The PDK used here is IHP SG13G2 with a modified .lib file: the timing, capacitance and power values were changed, while the .lef, .gds and wire RC files are unchanged. All results below are for the modified .lib, and differ from what the original PDK gives.

File: src/rtl/best_nofm_busy.sv
// best_nofm_busy: captures one set of key pattern words and extracts up to NBEST
// best keys in rank order, one pairwise-tree pass per cycle, blanking winners' neighbours.
`default_nettype none

module best_nofm_busy #(
  parameter int MXKEY  = 32,
  parameter int MXKEYB = $clog2(MXKEY),
  parameter int MXPATB = 7,
  parameter int MXPATC = 3,
  parameter int NBEST  = 2,
  parameter int NFB    = $clog2(NBEST + 1),
  parameter int BLANK  = 1
) (
  input  logic                      clock,
  input  logic                      reset_n,
  input  logic                      start,
  input  logic [MXKEY*MXPATB-1:0]   pat_in,
  input  logic [MXKEY*MXPATC-1:0]   carry_in,
  input  logic [MXKEY-1:0]          bsy_in,
  input  logic [MXPATB-2:0]         thresh,
  output logic                      busy,
  output logic                      start_lost,
  output logic                      best_vld,
  output logic [MXPATB-1:0]         best_pat,
  output logic [MXKEYB-1:0]         best_key,
  output logic [MXPATC-1:0]         best_carry,
  output logic [((NBEST > 1) ? $clog2(NBEST) : 1)-1:0] best_rank,
  output logic                      done,
  output logic [NFB-1:0]            nfound
);

  localparam int RKB  = (NBEST > 1) ? $clog2(NBEST) : 1;
  localparam int MXQB = MXPATB - 1;

  localparam logic [1:0] S_IDLE = 2'd0;
  localparam logic [1:0] S_SCAN = 2'd1;
  localparam logic [1:0] S_DONE = 2'd2;

  logic [1:0]              r_state;
  logic [1:0]              w_next;
  logic [MXKEY*MXPATB-1:0] r_pat;
  logic [MXKEY*MXPATC-1:0] r_carry;
  logic [MXQB-1:0]         r_thresh;
  logic [MXKEY-1:0]        r_mask;
  logic [NFB-1:0]          r_cnt;

  // Heap-ordered tree: node n has children 2n (lower keys) and 2n+1; leaves at MXKEY+k.
  logic                    w_nv [2*MXKEY-1:1];
  logic [MXQB-1:0]         w_nq [2*MXKEY-1:2];
  logic [MXKEYB-1:0]       w_nk [2*MXKEY-1:1];

  genvar gk, gn;
  generate
    for (gk = 0; gk < MXKEY; gk++) begin : g_leaf
      logic [MXQB-1:0] w_q;
      assign w_q               = r_pat[gk*MXPATB+1 +: MXQB];
      assign w_nv[MXKEY+gk]    = !r_mask[gk] && (w_q >= r_thresh) && (w_q != '0);
      assign w_nq[MXKEY+gk]    = w_q;
      assign w_nk[MXKEY+gk]    = MXKEYB'(gk);
    end
    for (gn = 1; gn < MXKEY; gn++) begin : g_node
      logic w_left;
      // Ties favour the left child, so equal quality resolves to the lower key.
      assign w_left  = w_nv[2*gn] && (!w_nv[2*gn+1] || (w_nq[2*gn] >= w_nq[2*gn+1]));
      assign w_nv[gn] = w_nv[2*gn] || w_nv[2*gn+1];
      assign w_nk[gn] = w_left ? w_nk[2*gn] : w_nk[2*gn+1];
      if (gn > 1) begin : g_q
        assign w_nq[gn] = w_left ? w_nq[2*gn] : w_nq[2*gn+1];
      end
    end
  endgenerate

  logic                w_win_vld;
  logic [MXKEYB-1:0]   w_win_key;
  logic [MXPATB-1:0]   w_win_pat;
  logic [MXPATC-1:0]   w_win_carry;
  logic [MXKEY-1:0]    w_blank;
  logic                w_take;
  logic                w_finish;

  assign w_win_vld   = w_nv[1];
  assign w_win_key   = w_nk[1];
  assign w_win_pat   = r_pat[w_win_key*MXPATB +: MXPATB];
  assign w_win_carry = r_carry[w_win_key*MXPATC +: MXPATC];

  always_comb begin
    w_blank = '0;
    for (int k = 0; k < MXKEY; k++) begin
      if ((k + BLANK >= int'(w_win_key)) && (k <= int'(w_win_key) + BLANK))
        w_blank[k] = 1'b1;
    end
  end

  always_ff @(posedge clock) begin
    if (!reset_n) r_state <= S_IDLE;
    else          r_state <= w_next;
  end

  always_comb begin
    w_next = r_state;
    case (r_state)
      S_IDLE:  if (start) w_next = S_SCAN;
      S_SCAN:  if (w_finish) w_next = S_DONE;
      S_DONE:  w_next = S_IDLE;
      default: w_next = S_IDLE;
    endcase
  end

  always_comb begin
    busy     = (r_state != S_IDLE);
    w_take   = (r_state == S_SCAN) && w_win_vld;
    w_finish = (r_state == S_SCAN) && (!w_win_vld || (r_cnt == NFB'(NBEST - 1)));
  end

  always_ff @(posedge clock) begin
    if (!reset_n) begin
      r_pat      <= '0;
      r_carry    <= '0;
      r_thresh   <= '0;
      r_mask     <= '0;
      r_cnt      <= '0;
      start_lost <= 1'b0;
      best_vld   <= 1'b0;
      best_pat   <= '0;
      best_key   <= '0;
      best_carry <= '0;
      best_rank  <= '0;
      done       <= 1'b0;
      nfound     <= '0;
    end else begin
      start_lost <= start && (r_state != S_IDLE);
      best_vld   <= w_take;
      done       <= w_finish;
      if ((r_state == S_IDLE) && start) begin
        r_pat    <= pat_in;
        r_carry  <= carry_in;
        r_thresh <= thresh;
        r_mask   <= bsy_in;
        r_cnt    <= '0;
      end
      if (w_take) begin
        best_pat   <= w_win_pat;
        best_key   <= w_win_key;
        best_carry <= w_win_carry;
        best_rank  <= RKB'(r_cnt);
        r_mask     <= r_mask | w_blank;
        r_cnt      <= r_cnt + NFB'(1);
      end
      if (w_finish)
        nfound <= w_take ? (r_cnt + NFB'(1)) : r_cnt;
    end
  end

endmodule

`default_nettype wire

File: config.mk
export PLATFORM = ihp-sg13g2
export DESIGN_NAME = best_nofm_busy
export DESIGN_NICKNAME = d
export VERILOG_FILES = /design/src/rtl/best_nofm_busy.sv
export SDC_FILE = /design/constraint.sdc
export NUM_CORES = 1
export LEC_CHECK = 0
export BUFFER_PORTS_ARGS = -buffer_cell sg13g2_buf_2
export CAP_MARGIN = 0
export CELL_PAD_IN_SITES_DETAIL_PLACEMENT = 1
export CELL_PAD_IN_SITES_GLOBAL_PLACEMENT = 1
export CORE_ASPECT_RATIO = 1.1
export CORE_MARGIN = 25
export CORE_UTILIZATION = 45
export DETAILED_ROUTE_END_ITERATION = 8
export LIB_FILES = /design/modified/sg13g2_stdcell_typ_1p20V_25C.lib
export PLACE_DENSITY_LB_ADDON = 0.1
export SLEW_MARGIN = 20
export SYNTH_ARGS = -nofsm -noshare
export SYNTH_HDL_FRONTEND = slang
export SYNTH_SLANG_ARGS = --single-unit
File: constraint.sdc
create_clock -name clock -period 11.9 [get_ports clock]
set_clock_uncertainty 0.1 [all_clocks]
set_input_delay 3.57 -clock clock [delete_from_list [all_inputs] [get_ports clock]]
set_output_delay 3.57 -clock clock [all_outputs]
set_load 0.05 [all_outputs]
File: ihp-sg13g2_excerpts/config.mk
# From ihp-sg13g2/config.mk (excerpt)
# A value set with ?= is a default, which the design's own settings replace.
export DONT_USE_CELLS += \
sg13g2_lgcp_1 \
sg13g2_sighold \
sg13g2_slgcp_1 \
sg13g2_dfrbp_2
export IO_PLACER_V ?= Metal2
export IO_PLACER_H ?= Metal3
export MIN_ROUTING_LAYER    ?= Metal2
export MAX_ROUTING_LAYER    ?= Metal5
File: ihp-sg13g2_excerpts/tech.lef
# From ihp-sg13g2/lef/sg13g2_tech.lef (excerpt)
LAYER Metal1
  TYPE ROUTING ;
  DIRECTION HORIZONTAL ;
  PITCH 0.42 ;
  WIDTH 0.16 ;
END Metal1
LAYER Metal2
  TYPE ROUTING ;
  DIRECTION VERTICAL ;
  PITCH 0.48 ;
  WIDTH 0.20 ;
END Metal2
LAYER Metal3
  TYPE ROUTING ;
  DIRECTION HORIZONTAL ;
  PITCH 0.42 ;
  WIDTH 0.20 ;
END Metal3
LAYER Metal4
  TYPE ROUTING ;
  DIRECTION VERTICAL ;
  PITCH 0.48 ;
  WIDTH 0.20 ;
END Metal4
LAYER Metal5
  TYPE ROUTING ;
  DIRECTION HORIZONTAL ;
  PITCH 0.42 ;
  WIDTH 0.20 ;
END Metal5
# From ihp-sg13g2/lef/sg13g2_stdcell.lef (excerpt)
SITE CoreSite
  CLASS CORE ;
  SIZE 0.48 BY 3.78 ;
END CoreSite
File: ihp-sg13g2_excerpts/setRC.tcl
# From ihp-sg13g2/setRC.tcl (excerpt)
# kohm/um and pF/um, for estimates until the routed wires are extracted.
set_layer_rc -layer Metal2 -resistance 2.53519E-03 -capacitance 1.69121E-04
set_layer_rc -layer Metal3 -resistance 1.54329E-03 -capacitance 1.82832E-04
set_layer_rc -layer Metal4 -resistance 6.31424E-04 -capacitance 1.66454E-04
set_layer_rc -layer Metal5 -resistance 6.84051E-04 -capacitance 8.57431E-05
set_wire_rc -signal -resistance 2.07259E-03 -capacitance 1.73072E-04
set_wire_rc -clock -resistance 2.48603E-03 -capacitance 1.44812E-04
File: ihp-sg13g2_excerpts/modified/cells.lib
/* modified .lib (not the original values) */
/* Excerpt of the modified library that the flow read. It holds, for a selection of cell families,
   the type with the most instances after synthesis of run 1. It also covers part of the worst setup
   path after layout of run 1. Some of that path's arcs have their delay table, with only the index
   points near the path's slews and loads. Where several tables fit an arc's edges, the slowest sets
   its delay; tables that set no delay on this path are left out. Further tables are examples, with
   their first few index points only. Other cells, attributes and tables are omitted. */
/* /design/modified/sg13g2_stdcell_typ_1p20V_25C.lib (modified) */
library (sg13g2_stdcell_typ_1p20V_25C) {
  delay_model : table_lookup;
  capacitive_load_unit (1,pf);
  leakage_power_unit : "1pW";
  time_unit : "1ns";
  voltage_unit : "1V";
  input_threshold_pct_fall : 50;
  input_threshold_pct_rise : 50;
  nom_voltage : 1.2;
  output_threshold_pct_fall : 50;
  output_threshold_pct_rise : 50;
  slew_lower_threshold_pct_fall : 20;
  slew_lower_threshold_pct_rise : 20;
  slew_upper_threshold_pct_fall : 80;
  slew_upper_threshold_pct_rise : 80;
  power_lut_template (POWER_7x7ds1) {
    variable_1 : input_transition_time;
    variable_2 : total_output_net_capacitance;
  }
  lu_table_template (TIMING_DELAY_7x7ds1) {
    variable_1 : input_net_transition;
    variable_2 : total_output_net_capacitance;
  }
  power_lut_template (passive_POWER_7x1ds1) {
    variable_1 : input_transition_time;
  }
  cell (sg13g2_a21oi_1) {
    area : 9.072;
    cell_leakage_power : 177.439;
    pin (Y) {
      direction : "output";
      function : "!((A1*A2)+B1)";
      timing () {
        related_pin : "A1";
        timing_sense : negative_unate;
        timing_type : combinational;
        cell_fall (TIMING_DELAY_7x7ds1) {
          index_1 ("0.0186, 0.0966, 0.174");
          index_2 ("0.001, 0.0234, 0.039");
          values ( \
            "0.0311949, 0.106079, 0.156659", \
            "0.0542198, 0.139267, 0.190304", \
            "0.0686244, 0.168456, 0.222333" \
          );
        }
      }
      internal_power () {
        related_pin : "B1";
        rise_power (POWER_7x7ds1) {
          index_1 ("0.0186, 0.0966");
          index_2 ("0.001, 0.0234, 0.039");
          values ( \
            "0.00185202, 0.00222153, 0.00218744", \
            "0.00180293, 0.00201601, 0.00205567" \
          );
        }
      }
    }
    pin (A1) {
      direction : "input";
      capacitance : 0.00280295;
    }
    pin (A2) {
      direction : "input";
      capacitance : 0.00283603;
    }
    pin (B1) {
      direction : "input";
      capacitance : 0.00267681;
    }
  }
  cell (sg13g2_and2_1) {
    area : 9.072;
    cell_leakage_power : 114.216;
    pin (X) {
      direction : "output";
      function : "(A*B)";
      timing () {
        related_pin : "A";
        timing_sense : positive_unate;
        timing_type : combinational;
        cell_rise (TIMING_DELAY_7x7ds1) {
          index_1 ("0.0186, 0.0966");
          index_2 ("0.001, 0.0234");
          values ( \
            "0.0477342, 0.097259", \
            "0.0709108, 0.121136" \
          );
        }
      }
    }
    pin (A) {
      direction : "input";
      capacitance : 0.0022883;
    }
    pin (B) {
      direction : "input";
      capacitance : 0.00228251;
    }
  }
  cell (sg13g2_buf_1) {
    area : 7.2576;
    cell_leakage_power : 138.999;
    pin (X) {
      direction : "output";
      function : "A";
      timing () {
        related_pin : "A";
        timing_sense : positive_unate;
        timing_type : combinational;
        cell_rise (TIMING_DELAY_7x7ds1) {
          index_1 ("0.0186, 0.0966, 0.174, 0.3294, 0.6408");
          index_2 ("0.001, 0.0234, 0.039, 0.0648, 0.108");
          values ( \
            "0.0581501, 0.134919, 0.185902, 0.270058, 0.410634", \
            "0.0970799, 0.174597, 0.225664, 0.309687, 0.450478", \
            "0.121432, 0.199811, 0.250781, 0.334946, 0.475549", \
            "0.155502, 0.237164, 0.288038, 0.371822, 0.51226", \
            "0.201306, 0.291339, 0.341777, 0.425455, 0.565371" \
          );
        }
      }
    }
    pin (A) {
      direction : "input";
      capacitance : 0.00190125;
    }
  }
  cell (sg13g2_dfrbpq_1) {
    area : 48.9888;
    cell_leakage_power : 449.254;
    pin (Q) {
      direction : "output";
      function : "IQ";
      timing () {
        related_pin : "CLK";
        timing_sense : non_unate;
        timing_type : rising_edge;
        cell_rise (TIMING_DELAY_7x7ds1) {
          index_1 ("0.0186, 0.0966");
          index_2 ("0.039, 0.0648");
          values ( \
            "0.256926, 0.32664", \
            "0.29404, 0.363407" \
          );
        }
      }
    }
    pin (CLK) {
      direction : "input";
      capacitance : 0.00224344;
      internal_power () {
        rise_power (passive_POWER_7x1ds1) {
          index_1 ("0.0186, 0.0966");
          values ( \
            "0.00950025, 0.00916803" \
          );
        }
      }
    }
    pin (D) {
      direction : "input";
      capacitance : 0.00114989;
    }
    pin (RESET_B) {
      direction : "input";
      capacitance : 0.00412019;
    }
    ff (IQ,IQN) {
      clear : "RESET_B'";
      clocked_on : "CLK";
      next_state : "D";
    }
  }
  cell (sg13g2_inv_1) {
    area : 5.4432;
    cell_leakage_power : 45.3623;
    pin (Y) {
      direction : "output";
      function : "!(A)";
      timing () {
        related_pin : "A";
        timing_sense : negative_unate;
        timing_type : combinational;
        cell_rise (TIMING_DELAY_7x7ds1) {
          index_1 ("0.0186, 0.0966, 0.174");
          index_2 ("0.001, 0.0234, 0.039");
          values ( \
            "0.0152179, 0.0628237, 0.0948214", \
            "0.0294767, 0.0942605, 0.127533", \
            "0.0365999, 0.119162, 0.156315" \
          );
        }
      }
    }
    pin (A) {
      direction : "input";
      capacitance : 0.00298215;
    }
  }
  cell (sg13g2_mux2_1) {
    area : 18.144;
    cell_leakage_power : 189.681;
    pin (X) {
      direction : "output";
      function : "(!S*A0)+(S*A1)";
    }
    pin (A0) {
      direction : "input";
      capacitance : 0.00239127;
    }
    pin (A1) {
      direction : "input";
      capacitance : 0.00248076;
    }
    pin (S) {
      direction : "input";
      capacitance : 0.00434327;
    }
  }
  cell (sg13g2_mux4_1) {
    area : 38.1024;
    pin (X) {
      direction : "output";
      function : "(A0*(!S0*!S1))+(A1*(S0*!S1))+(A2*(!S0*S1))+(A3*(S0*S1))";
      timing () {
        related_pin : "S0";
        timing_sense : negative_unate;
        timing_type : combinational;
        when : "(A2 * !A3 * S1)";
        cell_fall (TIMING_DELAY_7x7ds1) {
          index_1 ("0.3294, 0.6408");
          index_2 ("0.001, 0.0234");
          values ( \
            "0.231541, 0.29435", \
            "0.274848, 0.337866" \
          );
        }
      }
    }
    pin (A0) {
      direction : "input";
      capacitance : 0.00239286;
    }
    pin (A1) {
      direction : "input";
      capacitance : 0.00237338;
    }
    pin (A2) {
      direction : "input";
      capacitance : 0.0023917;
    }
    pin (A3) {
      direction : "input";
      capacitance : 0.00244482;
    }
    pin (S0) {
      direction : "input";
      capacitance : 0.00709395;
    }
    pin (S1) {
      direction : "input";
      capacitance : 0.00431552;
    }
  }
  cell (sg13g2_nand2_1) {
    area : 7.2576;
    cell_leakage_power : 98.3072;
    pin (Y) {
      direction : "output";
      function : "!(A*B)";
      internal_power () {
        related_pin : "B";
        rise_power (POWER_7x7ds1) {
          index_1 ("0.0186, 0.0966, 0.174");
          index_2 ("0.001, 0.0234");
          values ( \
            "0.00276214, 0.00297105", \
            "0.00254612, 0.00277829", \
            "0.00271086, 0.00269097" \
          );
        }
      }
    }
    pin (A) {
      direction : "input";
      capacitance : 0.00300137;
    }
    pin (B) {
      direction : "input";
      capacitance : 0.00309724;
    }
  }
  cell (sg13g2_nand2_2) {
    area : 10.8864;
    pin (Y) {
      direction : "output";
      function : "!(A*B)";
      timing () {
        related_pin : "B";
        timing_sense : negative_unate;
        timing_type : combinational;
        cell_rise (TIMING_DELAY_7x7ds1) {
          index_1 ("0.0966, 0.174");
          index_2 ("0.001, 0.0468");
          values ( \
            "0.03219, 0.0881126", \
            "0.0403916, 0.11091" \
          );
        }
      }
    }
    pin (A) {
      direction : "input";
      capacitance : 0.00581528;
    }
    pin (B) {
      direction : "input";
      capacitance : 0.00594166;
    }
  }
  cell (sg13g2_nor2_1) {
    area : 7.2576;
    cell_leakage_power : 116.922;
    pin (Y) {
      direction : "output";
      function : "!(A+B)";
    }
    pin (A) {
      direction : "input";
      capacitance : 0.00249336;
    }
    pin (B) {
      direction : "input";
      capacitance : 0.00239363;
    }
  }
  cell (sg13g2_nor2b_1) {
    area : 9.072;
    pin (Y) {
      direction : "output";
      function : "!(A+!B_N)";
      timing () {
        related_pin : "B_N";
        timing_sense : positive_unate;
        timing_type : combinational;
        cell_rise (TIMING_DELAY_7x7ds1) {
          index_1 ("0.174, 0.3294");
          index_2 ("0.001, 0.0234, 0.039");
          values ( \
            "0.148577, 0.302709, 0.408054", \
            "0.184462, 0.339526, 0.445116" \
          );
        }
      }
    }
    pin (A) {
      direction : "input";
      capacitance : 0.00239725;
    }
    pin (B_N) {
      direction : "input";
      capacitance : 0.00185806;
    }
  }
  cell (sg13g2_o21ai_1) {
    area : 9.072;
    cell_leakage_power : 119.042;
    pin (Y) {
      direction : "output";
      function : "!((A1+A2)*B1)";
      timing () {
        related_pin : "A2";
        timing_sense : negative_unate;
        timing_type : combinational;
        cell_rise (TIMING_DELAY_7x7ds1) {
          index_1 ("0.0186, 0.0966");
          index_2 ("0.001, 0.0234, 0.039");
          values ( \
            "0.0619928, 0.229346, 0.34316", \
            "0.0931712, 0.267112, 0.381299" \
          );
        }
      }
    }
    pin (A1) {
      direction : "input";
      capacitance : 0.00300068;
    }
    pin (A2) {
      direction : "input";
      capacitance : 0.00297313;
    }
    pin (B1) {
      direction : "input";
      capacitance : 0.00285657;
    }
  }
  cell (sg13g2_or2_1) {
    area : 9.072;
    cell_leakage_power : 126.385;
    pin (X) {
      direction : "output";
      function : "(A+B)";
    }
    pin (A) {
      direction : "input";
      capacitance : 0.00192563;
    }
    pin (B) {
      direction : "input";
      capacitance : 0.00179175;
    }
  }
  cell (sg13g2_or4_1) {
    area : 14.5152;
    pin (X) {
      direction : "output";
      function : "(A+B+C+D)";
      timing () {
        related_pin : "B";
        timing_sense : positive_unate;
        timing_type : combinational;
        cell_rise (TIMING_DELAY_7x7ds1) {
          index_1 ("0.0186, 0.0966");
          index_2 ("0.001, 0.0234");
          values ( \
            "0.0814589, 0.164744", \
            "0.131911, 0.215629" \
          );
        }
      }
    }
    pin (A) {
      direction : "input";
      capacitance : 0.00201852;
    }
    pin (B) {
      direction : "input";
      capacitance : 0.00194778;
    }
    pin (C) {
      direction : "input";
      capacitance : 0.00192222;
    }
    pin (D) {
      direction : "input";
      capacitance : 0.00185819;
    }
  }
  cell (sg13g2_tiehi) {
    area : 7.2576;
    cell_leakage_power : 90.5831;
    pin (L_HI) {
      direction : "output";
      function : "1";
    }
  }
  cell (sg13g2_xor2_1) {
    area : 14.5152;
    cell_leakage_power : 201.451;
    pin (X) {
      direction : "output";
      function : "(A^B)";
      timing () {
        related_pin : "A";
        timing_sense : non_unate;
        timing_type : combinational;
        cell_rise (TIMING_DELAY_7x7ds1) {
          index_1 ("0.0186, 0.0966");
          index_2 ("0.001, 0.0234");
          values ( \
            "0.0552026, 0.179227", \
            "0.0820992, 0.210341" \
          );
        }
      }
    }
    pin (A) {
      direction : "input";
      capacitance : 0.00442386;
    }
    pin (B) {
      direction : "input";
      capacitance : 0.00395442;
    }
  }
}
Results with the modified .lib:
**Cells and area after synthesis of run 1, for the excerpt's cell types**

Instances and area:

| library cell | count | area of all instances (µm²) |
|---|---|---|
| nand2_1 | 808 | 5864.1 |
| a21oi_1 | 549 | 4980.5 |
| dfrbpq_1 | 383 | 18762.7 |
| o21ai_1 | 276 | 2503.9 |
| buf_1 | 255 | 1850.7 |
| nor2_1 | 239 | 1734.6 |
| inv_1 | 209 | 1137.6 |
| nor2b_1 | 144 | 1306.4 |
| mux2_1 | 139 | 2522.0 |
| and2_1 | 72 | 653.2 |
| mux4_1 | 60 | 2286.1 |
| or2_1 | 43 | 390.1 |
| or4_1 | 36 | 522.5 |
| nand2_2 | 4 | 43.5 |
| xor2_1 | 1 | 14.5 |
| tiehi | 1 | 7.3 |
| types not in the excerpt (27) | 1181 | 15567.7 |
| total | 4400 | 60147.5 |

**Cell delays on the worst setup path of the routed design of run 1**

Extracted parasitics: loads include the wires, and delays are computed at the effective capacitance, not at the whole load.

- Path type: reg2reg
- Launch clock arrival: 0.3381 ns

Arc by arc:

| library cell | arc | transitions | input wire delay (ns) | slew at the input (ns) | fanout | load (pF) | arc delay (ns) |
|---|---|---|---|---|---|---|---|
| dfrbpq_1 | CLK->Q | rise->rise | 0.0000 | 0.0284 | 7 | 0.0396 | 0.2628 |
| buf_1 | A->X | rise->rise | 0.0007 | 0.1605 | 7 | 0.0451 | 0.2653 |
| buf_1 | A->X | rise->rise | 0.0021 | 0.2213 | 7 | 0.0388 | 0.2610 |
| buf_1 | A->X | rise->rise | 0.0014 | 0.1921 | 5 | 0.0308 | 0.2279 |
| buf_1 | A->X | rise->rise | 0.0009 | 0.1543 | 7 | 0.0403 | 0.2480 |
| buf_1 | A->X | rise->rise | 0.0014 | 0.1988 | 8 | 0.0358 | 0.2458 |
| nor2b_1 | B_N->Y | rise->rise | 0.0011 | 0.1779 | 1 | 0.0043 | 0.1723 |
| a21oi_1 | A1->Y | rise->fall | 0.0001 | 0.0855 | 1 | 0.0043 | 0.0632 |
| o21ai_1 | A2->Y | fall->rise | 0.0000 | 0.0436 | 1 | 0.0069 | 0.1169 |
| nor4_2 | C->Y | rise->fall | 0.0001 | 0.1097 | 2 | 0.0079 | 0.0823 |
| a21o_1 | B1->X | fall->fall | 0.0001 | 0.0799 | 4 | 0.0133 | 0.1195 |
| buf_1 | A->X | fall->fall | 0.0001 | 0.0452 | 7 | 0.0342 | 0.1677 |
| [17 not listed] | - | - | - | - | - | - | - |
| or4_1 | B->X | rise->rise | 0.0002 | 0.0653 | 1 | 0.0054 | 0.1279 |
| nand4_1 | C->Y | rise->fall | 0.0001 | 0.0491 | 6 | 0.0292 | 0.2075 |
| or4_1 | B->X | fall->fall | 0.0005 | 0.2247 | 3 | 0.0170 | 0.3670 |
| nand2_2 | B->Y | fall->rise | 0.0002 | 0.1095 | 4 | 0.0263 | 0.0654 |
| buf_1 | A->X | rise->rise | 0.0002 | 0.0560 | 8 | 0.0480 | 0.2336 |
| buf_1 | A->X | rise->rise | 0.0014 | 0.2343 | 8 | 0.0534 | 0.3115 |
| buf_1 | A->X | rise->rise | 0.0013 | 0.2605 | 5 | 0.0495 | 0.3052 |
| buf_1 | A->X | rise->rise | 0.0008 | 0.2420 | 8 | 0.0796 | 0.3984 |
| mux4_1 | S0->X | rise->fall | 0.0019 | 0.3831 | 1 | 0.0055 | 0.2517 |
| a22oi_1 | A2->Y | fall->rise | 0.0000 | 0.0406 | 1 | 0.0081 | 0.0880 |
| a21oi_1 | A2->Y | rise->fall | 0.0001 | 0.1089 | 1 | 0.0027 | 0.0660 |
| or4_1 | D->X | fall->fall | 0.0000 | 0.0509 | 1 | 0.0019 | 0.1891 |

- Arrival time: 8.2827 ns
- Required time: 12.0215 ns
- Slack: 3.7388 ns

Results with the modified .lib:
==> impl_metrics.toml, run 1 <==
[drt]
antenna_left = 0
drc = 0
drt_wl_total_um = 175300
drt_iter0_markers = 2006
viasPerCell = 6.473
firstDrtPassIters = 6
wl_per_cell_um = 35.31
vias = 32130

[min_path]
hold_path_startpoint = "r_pat[173]"
whs_endpoint = "r_pat[173]"
hold_depth = 2
hp-class = "reg -> reg"

[floorplanning]
ios = 383
start_util_pct = 45.27
die_x_um = 398.6
design.die.area_um2 = 172800
design.core.area_um2 = 132900
placementRows = 101
die_h_um = 433.5
nWellTaps = 0

[cells_and_area]
nets = 5325
fillers = 9754
area_growth_syn_to_layout_pct = 5.960
instances_no_fill = 4963
final_cell_mix = "808 x nand2_1, 549 x a21oi_1, 383 x dfrbpq_1, 383 x tiehi, 383 x buf_2"
seqCellArea_um2 = 18760
drive_gt1_share_pct = 10.24
final_util_pct = 47.97
antenna-diode-count = 0
multiInputGateArea_um2 = 32420
final_common_cell = "nand2_1"

[run]
maxCapViolCount = 0

[worst_setup_path]
critPathSlowestCell = "buf_1"
timing.rr.end = "best_pat[6]"
start_kind = "register"
path_max_fanout = 8
crit_type = "reg -> reg"
critPathMostFrequentCell = "buf_1"
r2r_start = "r_thresh[2]"
slowest_delay_ns = 0.40
arrival_ns = 8.28
r2r_slack_ns = 3.74
worst_r2r_path_depth = 40
endpoint_kind = "register"
crit_required_ns = 12.02

[timing]
fanout_violations = 0
rsz0062_at_grt = "no"
relSlewSlack_pct = 67.74
slew_viol_final = 0
fmax_mhz = 122.5
setup_tns_ns = 0
tightest_slew_ns = 0.8089
timing_hold_violations_final = 0
period_share_pct = 68.58
setup_slack_ns = 3.739
final-setup-viol-count = 0
fin_crit_ns = 8.161

[logic_synthesis]
syn_area_per_cell_um2 = 13.67
ys_seq_area_share_pct = 31.19
ys_ff_latch = 383
syn_area_um2 = 60150
ys.warnings.count = 1
synth_cells = 4400
yosysUniqueCellTypes = 43

[global_route]
grt_usage_pct = 12.76
grt_overflow_total = 0
grt_first_pass_wirelength_um = 256000
antenna_found_initial = 0
grt_max_degree = 9
grt_pass1_vias = 33350

[place]
placedCellCount = 4905
dp_hpwl_um = 146000
dp_slack_ns = 3.919
portBuffers = 382
place.gp.congestion = 0.5653

[clock_network]
clkSinkCount = 383
clockRootBuffer = "buf_16"
cts_resized = 0
cts-htree-levels = 3
path_clk_slew_ns = 0.03
postCtsSetupRepairBufs = 0
cts_tree = "built"
tritoncts.num_buffers = 57
cts.path.max_buffers = 3
hold_buffers = 0
clock_latency_ns = 0.35

[status]
outcome = "finished clean"
## registers in the layout, summed over array words and instances (netlist names)
name / count
best_key: 5
r_thresh: 6
r_state: 2
r_pat: 224
best_rank: 1
r_carry: 96
done: 1
r_cnt: 2
start_lost: 1
r_mask: 32
best_carry: 3
best_pat: 7
nfound: 2
best_vld: 1
## per-stage QoR
stage                     instance area, µm²  hold slack [ns]
after floorplan                        62920           0.1398
after global placement                 61140           0.1490
after detailed placement               61140           0.1540
after CTS                              63740           0.1618
after global routing                   63740           0.1685
final                                  63740           0.1592
## routing by layer
layer	vias to the layer above	share of wire (%)	wire length (µm)	global-route usage, %
Metal3	946	46	81350	21.38
Metal1	16060	-	-	-
Metal2	15100	49	86160	30.05
Metal5	-	0.23	407	0.03523
Metal4	20	4.2	7335	0.3699
## cells in the mapped netlist
library cell	n	share of area, %
nand2_1	808	9.7
a21oi_1	549	8.3
dfrbpq_1	383	31
o21ai_1	276	4.2
buf_1	255	3.1
nor2_1	239	2.9
inv_1	209	1.9
nand2b_1	172	2.6
a221oi_1	146	3.5
nor2b_1	144	2.2
buf_2	139	2.1
mux2_1	139	4.2
buf_4	106	2.6
a22oi_1	92	1.7
buf_8	83	3.3
and2_1	72	1.1
a21o_1	65	1.4
mux4_1	60	3.8
nor3_1	58	0.87
nand3_1	56	0.84
nor4_1	52	0.94
or2_1	43	0.65
nand4_1	37	0.67
or4_1	36	0.87
and4_1	27	0.65
buf_16	26	2.0
and3_1	22	0.46
or3_1	20	0.42
nand3b_1	16	0.34
nor2_2	12	0.22
nor4_2	12	0.43
nor3_2	11	0.30
a21oi_2	10	0.24
mux2_2	7	0.23
nand2_2	4	0.072
nor2b_2	4	0.084
inv_2	3	0.036
nand2b_2	2	0.048
a21o_2	1	0.024
and3_2	1	0.021
inv_4	1	0.018
tiehi	1	0.012
xor2_1	1	0.024
## critical path: cells and delay by family (launching register included)
| family | cells | cell delay (ns) |
|---|---|---|
| AOI/OAI and AO/OA | 11 | 1.60 |
| DFF | 1 | 0.26 |
| and+or+nand+nor | 12 | 1.82 |
| muxes | 4 | 0.76 |
| buffers and inverters | 13 | 3.52 |
## worst max-delay path by stage
stage | start | endpoint | slack, ns
4_1_cts | r_thresh[2] | best_pat[4] | 3.89
2_1_floorplan | r_pat[83] | best_pat[3] | 6.67
5_1_grt | r_thresh[2] | best_pat[4] | 3.27
3_3_place_gp | r_thresh[2] | best_pat[4] | 4.22
3_5_place_dp | r_thresh[2] | best_pat[4] | 3.92
6_report | r_thresh[2] | best_pat[6] | 3.74
## cell families (layout without fill, tap and decap cells)
logic type,after synthesis,after routing,synth area share [%]
AO/OA/AOI/OAI,1139,1139,19.26
XOR/XNOR,1,1,0.02413
buffers and inverters,822,1003,14.89
flip-flops,383,383,31.19
multiplexers,206,206,8.226
other,1,383,0.01207
AND/OR/NAND/NOR,1848,1848,26.39
## cell type report
cell class	instances	area share, %
tie	383	4.361
clock buffer	58	4.071
multi-input combinational	3194	50.87
sequential	383	29.44
timing repair buffer	732	9.423
inverter	213	1.836
Power of run 1 is not shown: default switching activity piles up to over one toggle a cycle in this logic, so the estimate is an artifact.
==> run 2: changes to the inputs <==
==> constraint.sdc (replaced) <==
create_clock -name clock -period 8.5 [get_ports clock]
set_clock_uncertainty 0.1 [all_clocks]
set_input_delay 2.55 -clock clock [delete_from_list [all_inputs] [get_ports clock]]
set_output_delay 2.55 -clock clock [all_outputs]
set_load 0.05 [all_outputs]
Results with the modified .lib:
==> run 2 against run 1 <==
Effect of this change: fmax rose by 10%; non-clock buffer count rose by 2; critical path depth fell by 4; final cell count barely moved.
==> impl_metrics.toml, run 2 (synthesis gave the netlist of run 1 again) <==
[status]
outcome = "finished clean"

[min_path]
hold_path_startpoint = "r_carry[19]"
hp-class = "reg -> reg"

[worst_setup_path]
endpoint_kind = "register"
critPathMostFrequentCell = "buf_1"
path_max_fanout = 8
r2r_start = "r_thresh[1]"
critPathSlowestCell = "buf_1"
startpoint = "r_thresh[1]"
arrival_ns = 7.53
crit_required_ns = 8.63
start_kind = "register"
crit_type = "reg -> reg"
slowest_delay_ns = 0.41

[cells_and_area]
final_cell_mix = "808 x nand2_1, 549 x a21oi_1, 390 x buf_2, 383 x dfrbpq_1, 383 x tiehi"
largest_reg_flops = 224
seqCellArea_um2 = 18760
max_flop_register = "r_pat"
fillers = 9762
nets = 5327
final_common_cell = "nand2_1"
reg.largest.list = "r_pat: 224 flops, r_carry: 96 flops, r_mask: 32 flops"
area_growth_syn_to_layout_pct = 6.006
instances_no_fill = 4965
multiInputGateArea_um2 = 32420
drive_gt1_share_pct = 10.37
antenna-diode-count = 0

[clock_network]
cts_tree = "built"
cts_resized = 0
clkSinkCount = 383
postCtsSetupRepairBufs = 0
tritoncts.num_buffers = 57
hold_buffers = 0
cts.path.max_buffers = 3
clock_latency_ns = 0.35
clockRootBuffer = "buf_16"
path_clk_slew_ns = 0.03
cts-htree-levels = 3

[global_route]
grt_first_pass_wirelength_um = 256800
grt_usage_pct = 12.86
antenna_found_initial = 0
grt_max_degree = 9
grt_overflow_total = 0
grt_pass1_vias = 33310

[timing]
tightest_slew_ns = 0.7702
fanout_violations = 0
period_share_pct = 87.11
timing_hold_violations_final = 0
rsz0062_at_grt = "no"
setup_slack_ns = 1.096
slew_viol_final = 0
fmax_mhz = 135.1
fin_crit_ns = 7.404
whs_ns = 0.1613
relSlewSlack_pct = 69.28
setup_tns_ns = 0
final-setup-viol-count = 0

[place]
portBuffers = 382
placedCellCount = 4907
place.gp.congestion = 0.5690
dp_slack_ns = 1.251
dp_hpwl_um = 148100

[drt]
antenna_left = 0
drc = 0
drt_iter0_markers = 2380
firstDrtPassIters = 5
drt_wl_total_um = 177400
wl_per_cell_um = 35.72
vias = 32340
viasPerCell = 6.513

[floorplanning]
ios = 383
start_util_pct = 45.27
die_h_um = 433.5
nWellTaps = 0
placementRows = 101
design.die.area_um2 = 172800
design.core.area_um2 = 132900
die_x_um = 398.6

[run]
maxCapViolCount = 0
## run 2: cell types whose count changed in the layout (fill, tap and decap cells not counted)
| cell | previous run | this run |
|---|---|---|
| buf_1 | 350 | 345 |
| buf_2 | 383 | 390 |
## run 2: worst paths after layout
path,to,slack [ns],cells past startpoint
setup / recovery,best_pat[6],1.10,36
hold / removal,r_carry[19],0.16,2
setup reg to reg,best_pat[6],1.10,36
hold reg to reg,r_carry[19],0.16,2
## run 2: metrics by stage
stage | instance area (µm²) | util (%)
after global routing | 63760 | 47.99
after floorplan | 62920 | -
after CTS | 63760 | 47.99
after detailed placement | 61170 | 46.04
final | 63760 | 47.99
after global placement | 61170 | 46.04
## run 2: metal layers
| layer | vias to the layer above | GRT usage, % | wire length (µm) |
|---|---|---|---|
| Metal1 | 16060 | - | - |
| Metal2 | 15280 | 29.72 | 85550 |
| Metal3 | 968 | 21.78 | 83000 |
| Metal4 | 29 | 0.6316 | 8331 |
| Metal5 | - | 0.05677 | 482 |
## run 2: final cells by class
cell class	count	share of cell area, %
Multi-Input combinational cell	3194	50.85
Sequential cell	383	29.43
Timing Repair Buffer	734	9.461
Tie cell	383	4.359
Clock buffer	58	4.069
Inverter	213	1.835
## run 2: worst max-delay path: cells and delay by family (launching register included)
kind | cells | cell delay, ns
AO/OA/AOI/OAI | 15 | 2.48
buffers and inverters | 8 | 2.25
AND/OR/NAND/NOR | 9 | 1.43
multiplexers | 4 | 0.61
flip-flops | 1 | 0.40
Power of run 2 is left out for the same reason.
==> run 3: changes to the inputs <==
--- a/config.mk
+++ b/config.mk
@@ -15,6 +15,7 @@
 export DETAILED_ROUTE_END_ITERATION = 8
 export LIB_FILES = /design/modified/sg13g2_stdcell_typ_1p20V_25C.lib
 export PLACE_DENSITY_LB_ADDON = 0.1
+export REMOVE_ABC_BUFFERS = 1
 export SLEW_MARGIN = 20
 export SYNTH_ARGS = -nofsm -noshare
 export SYNTH_HDL_FRONTEND = slang
Results with the modified .lib:
==> run 3 against run 2 <==
Effect of this change: register-to-register slack worse by 0.12 ns; worst hold slack worse by 0.0015 ns; highest routed layer unchanged; utilization about the same; final cell count unchanged; critical endpoint unchanged; design area about the same; count of clock-buffer cells in the layout unchanged; sequential cell count unchanged; critical path type unchanged; first-iteration DRC count down 25%; worst setup slack worse by 0.12 ns; critical path depth down 2.
==> impl_metrics.toml, run 3 (synthesis gave the netlist of run 1 again) <==
[drt]
firstDrtPassIters = 5
drc = 0
vias = 31880
drt_wl_total_um = 171700
antenna_left = 0
drt_iter0_markers = 1795
wl_per_cell_um = 34.59
viasPerCell = 6.421

[worst_setup_path]
critPathSlowestCell = "buf_1"
slowest_delay_ns = 0.39
crit_type = "reg -> reg"
critPathMostFrequentCell = "buf_1"
arrival_ns = 7.65
start_kind = "register"
crit_family = "compound AO/OA/AOI/OAI gates"
crit_required_ns = 8.62
critPathBufInv = 7
path_max_fanout = 8
endpoint_kind = "register"
r2r_slack_ns = 0.97

[timing]
tightest_slew_ns = 0.8140
fanout_violations = 0
relSlewSlack_pct = 67.53
slew_viol_final = 0
fin_crit_ns = 7.528
fmax_mhz = 132.8
final-setup-viol-count = 0
setup_slack_ns = 0.9723
timing_hold_violations_final = 0
setup_tns_ns = 0
rsz0062_at_grt = "no"
period_share_pct = 88.56

[floorplanning]
die_h_um = 433.5
die_x_um = 398.6
placementRows = 101
start_util_pct = 45.27
nWellTaps = 0
ios = 383
design.die.area_um2 = 172800
design.core.area_um2 = 132900

[clock_network]
clkSinkCount = 383
clock_latency_ns = 0.35
tritoncts.num_buffers = 57
hold_buffers = 0
cts-htree-levels = 3
clockRootBuffer = "buf_16"
path_clk_slew_ns = 0.03
cts_tree = "built"
cts.path.max_buffers = 3
cts_resized = 0
postCtsSetupRepairBufs = 0

[cells_and_area]
antenna-diode-count = 0
final_common_cell = "nand2_1"
instances_no_fill = 4965
area_growth_syn_to_layout_pct = 6.000
final_cell_mix = "808 x nand2_1, 549 x a21oi_1, 388 x buf_2, 383 x dfrbpq_1, 383 x tiehi"
max_flop_register = "r_pat"
drive_gt1_share_pct = 10.33
reg.largest.list = "r_pat: 224 flops, r_carry: 96 flops, r_mask: 32 flops"
fillers = 9720
largest_reg_flops = 224
nets = 5327

[global_route]
grt_first_pass_wirelength_um = 251300
grt_pass1_vias = 32890
grt_max_degree = 9
antenna_found_initial = 0
grt_usage_pct = 12.49
grt_overflow_total = 0

[place]
portBuffers = 382
place.gp.congestion = 0.5539
dp_hpwl_um = 143900
dp_slack_ns = 1.109
placedCellCount = 4907

[min_path]
hp-class = "reg -> reg"

[run]
maxCapViolCount = 0

[status]
outcome = "finished clean"
[run 3: cell count changes in the layout (fill, tap and decap cells not counted)]
cell,delta
buf_1,+2
buf_2,-2
[run 3: final timing paths]
check / startpoint / endpoint / depth (start not counted)
max: r_thresh[4] / best_pat[6] / 34
min: r_carry[84] / r_carry[84] / 2
max reg2reg: r_thresh[4] / best_pat[6] / 34
min reg2reg: r_carry[84] / r_carry[84] / 2
[run 3: layout make-up]
cell class	count	area, µm²	share of cell area, %
Timing Repair Buffer	734	6029	9.456
Tie cell	383	2780	4.360
Multi-Input combinational cell	3194	32420	50.85
Clock buffer	58	2595	4.069
Inverter	213	1170	1.835
Sequential cell	383	18760	29.43
[run 3: through the flow]
| step | utilization, % | hold WS, ns | cell area, µm² |
|---|---|---|---|
| 2_1_floorplan | - | 0.1387 | 55140 |
| 3_3_place_gp | 46.04 | 0.1496 | 61170 |
| 3_5_place_dp | 46.04 | 0.1536 | 61170 |
| 4_1_cts | 47.99 | 0.1611 | 63760 |
| 5_1_grt | 47.99 | 0.1725 | 63760 |
| 6_report | 47.99 | 0.1598 | 63760 |
[run 3: worst reg2reg max path: cells and delay by family, from the launching register on]
| kind | cells | stage delay (ns) |
|---|---|---|
| DFF | 1 | 0.37 |
| buffers and inverters | 7 | 2.16 |
| muxes | 3 | 0.63 |
| and+or+nand+nor | 12 | 2.00 |
| AOI/OAI and AO/OA | 12 | 2.16 |
[run 3: metal layers]
| metal | track usage (%) | wire length, µm |
|---|---|---|
| Metal4 | 0.6893 | 8120 |
| Metal3 | 19.56 | 74350 |
| Metal2 | 30.85 | 89080 |
| Metal5 | 0 | 179 |
Power of run 3 is left out for the same reason.
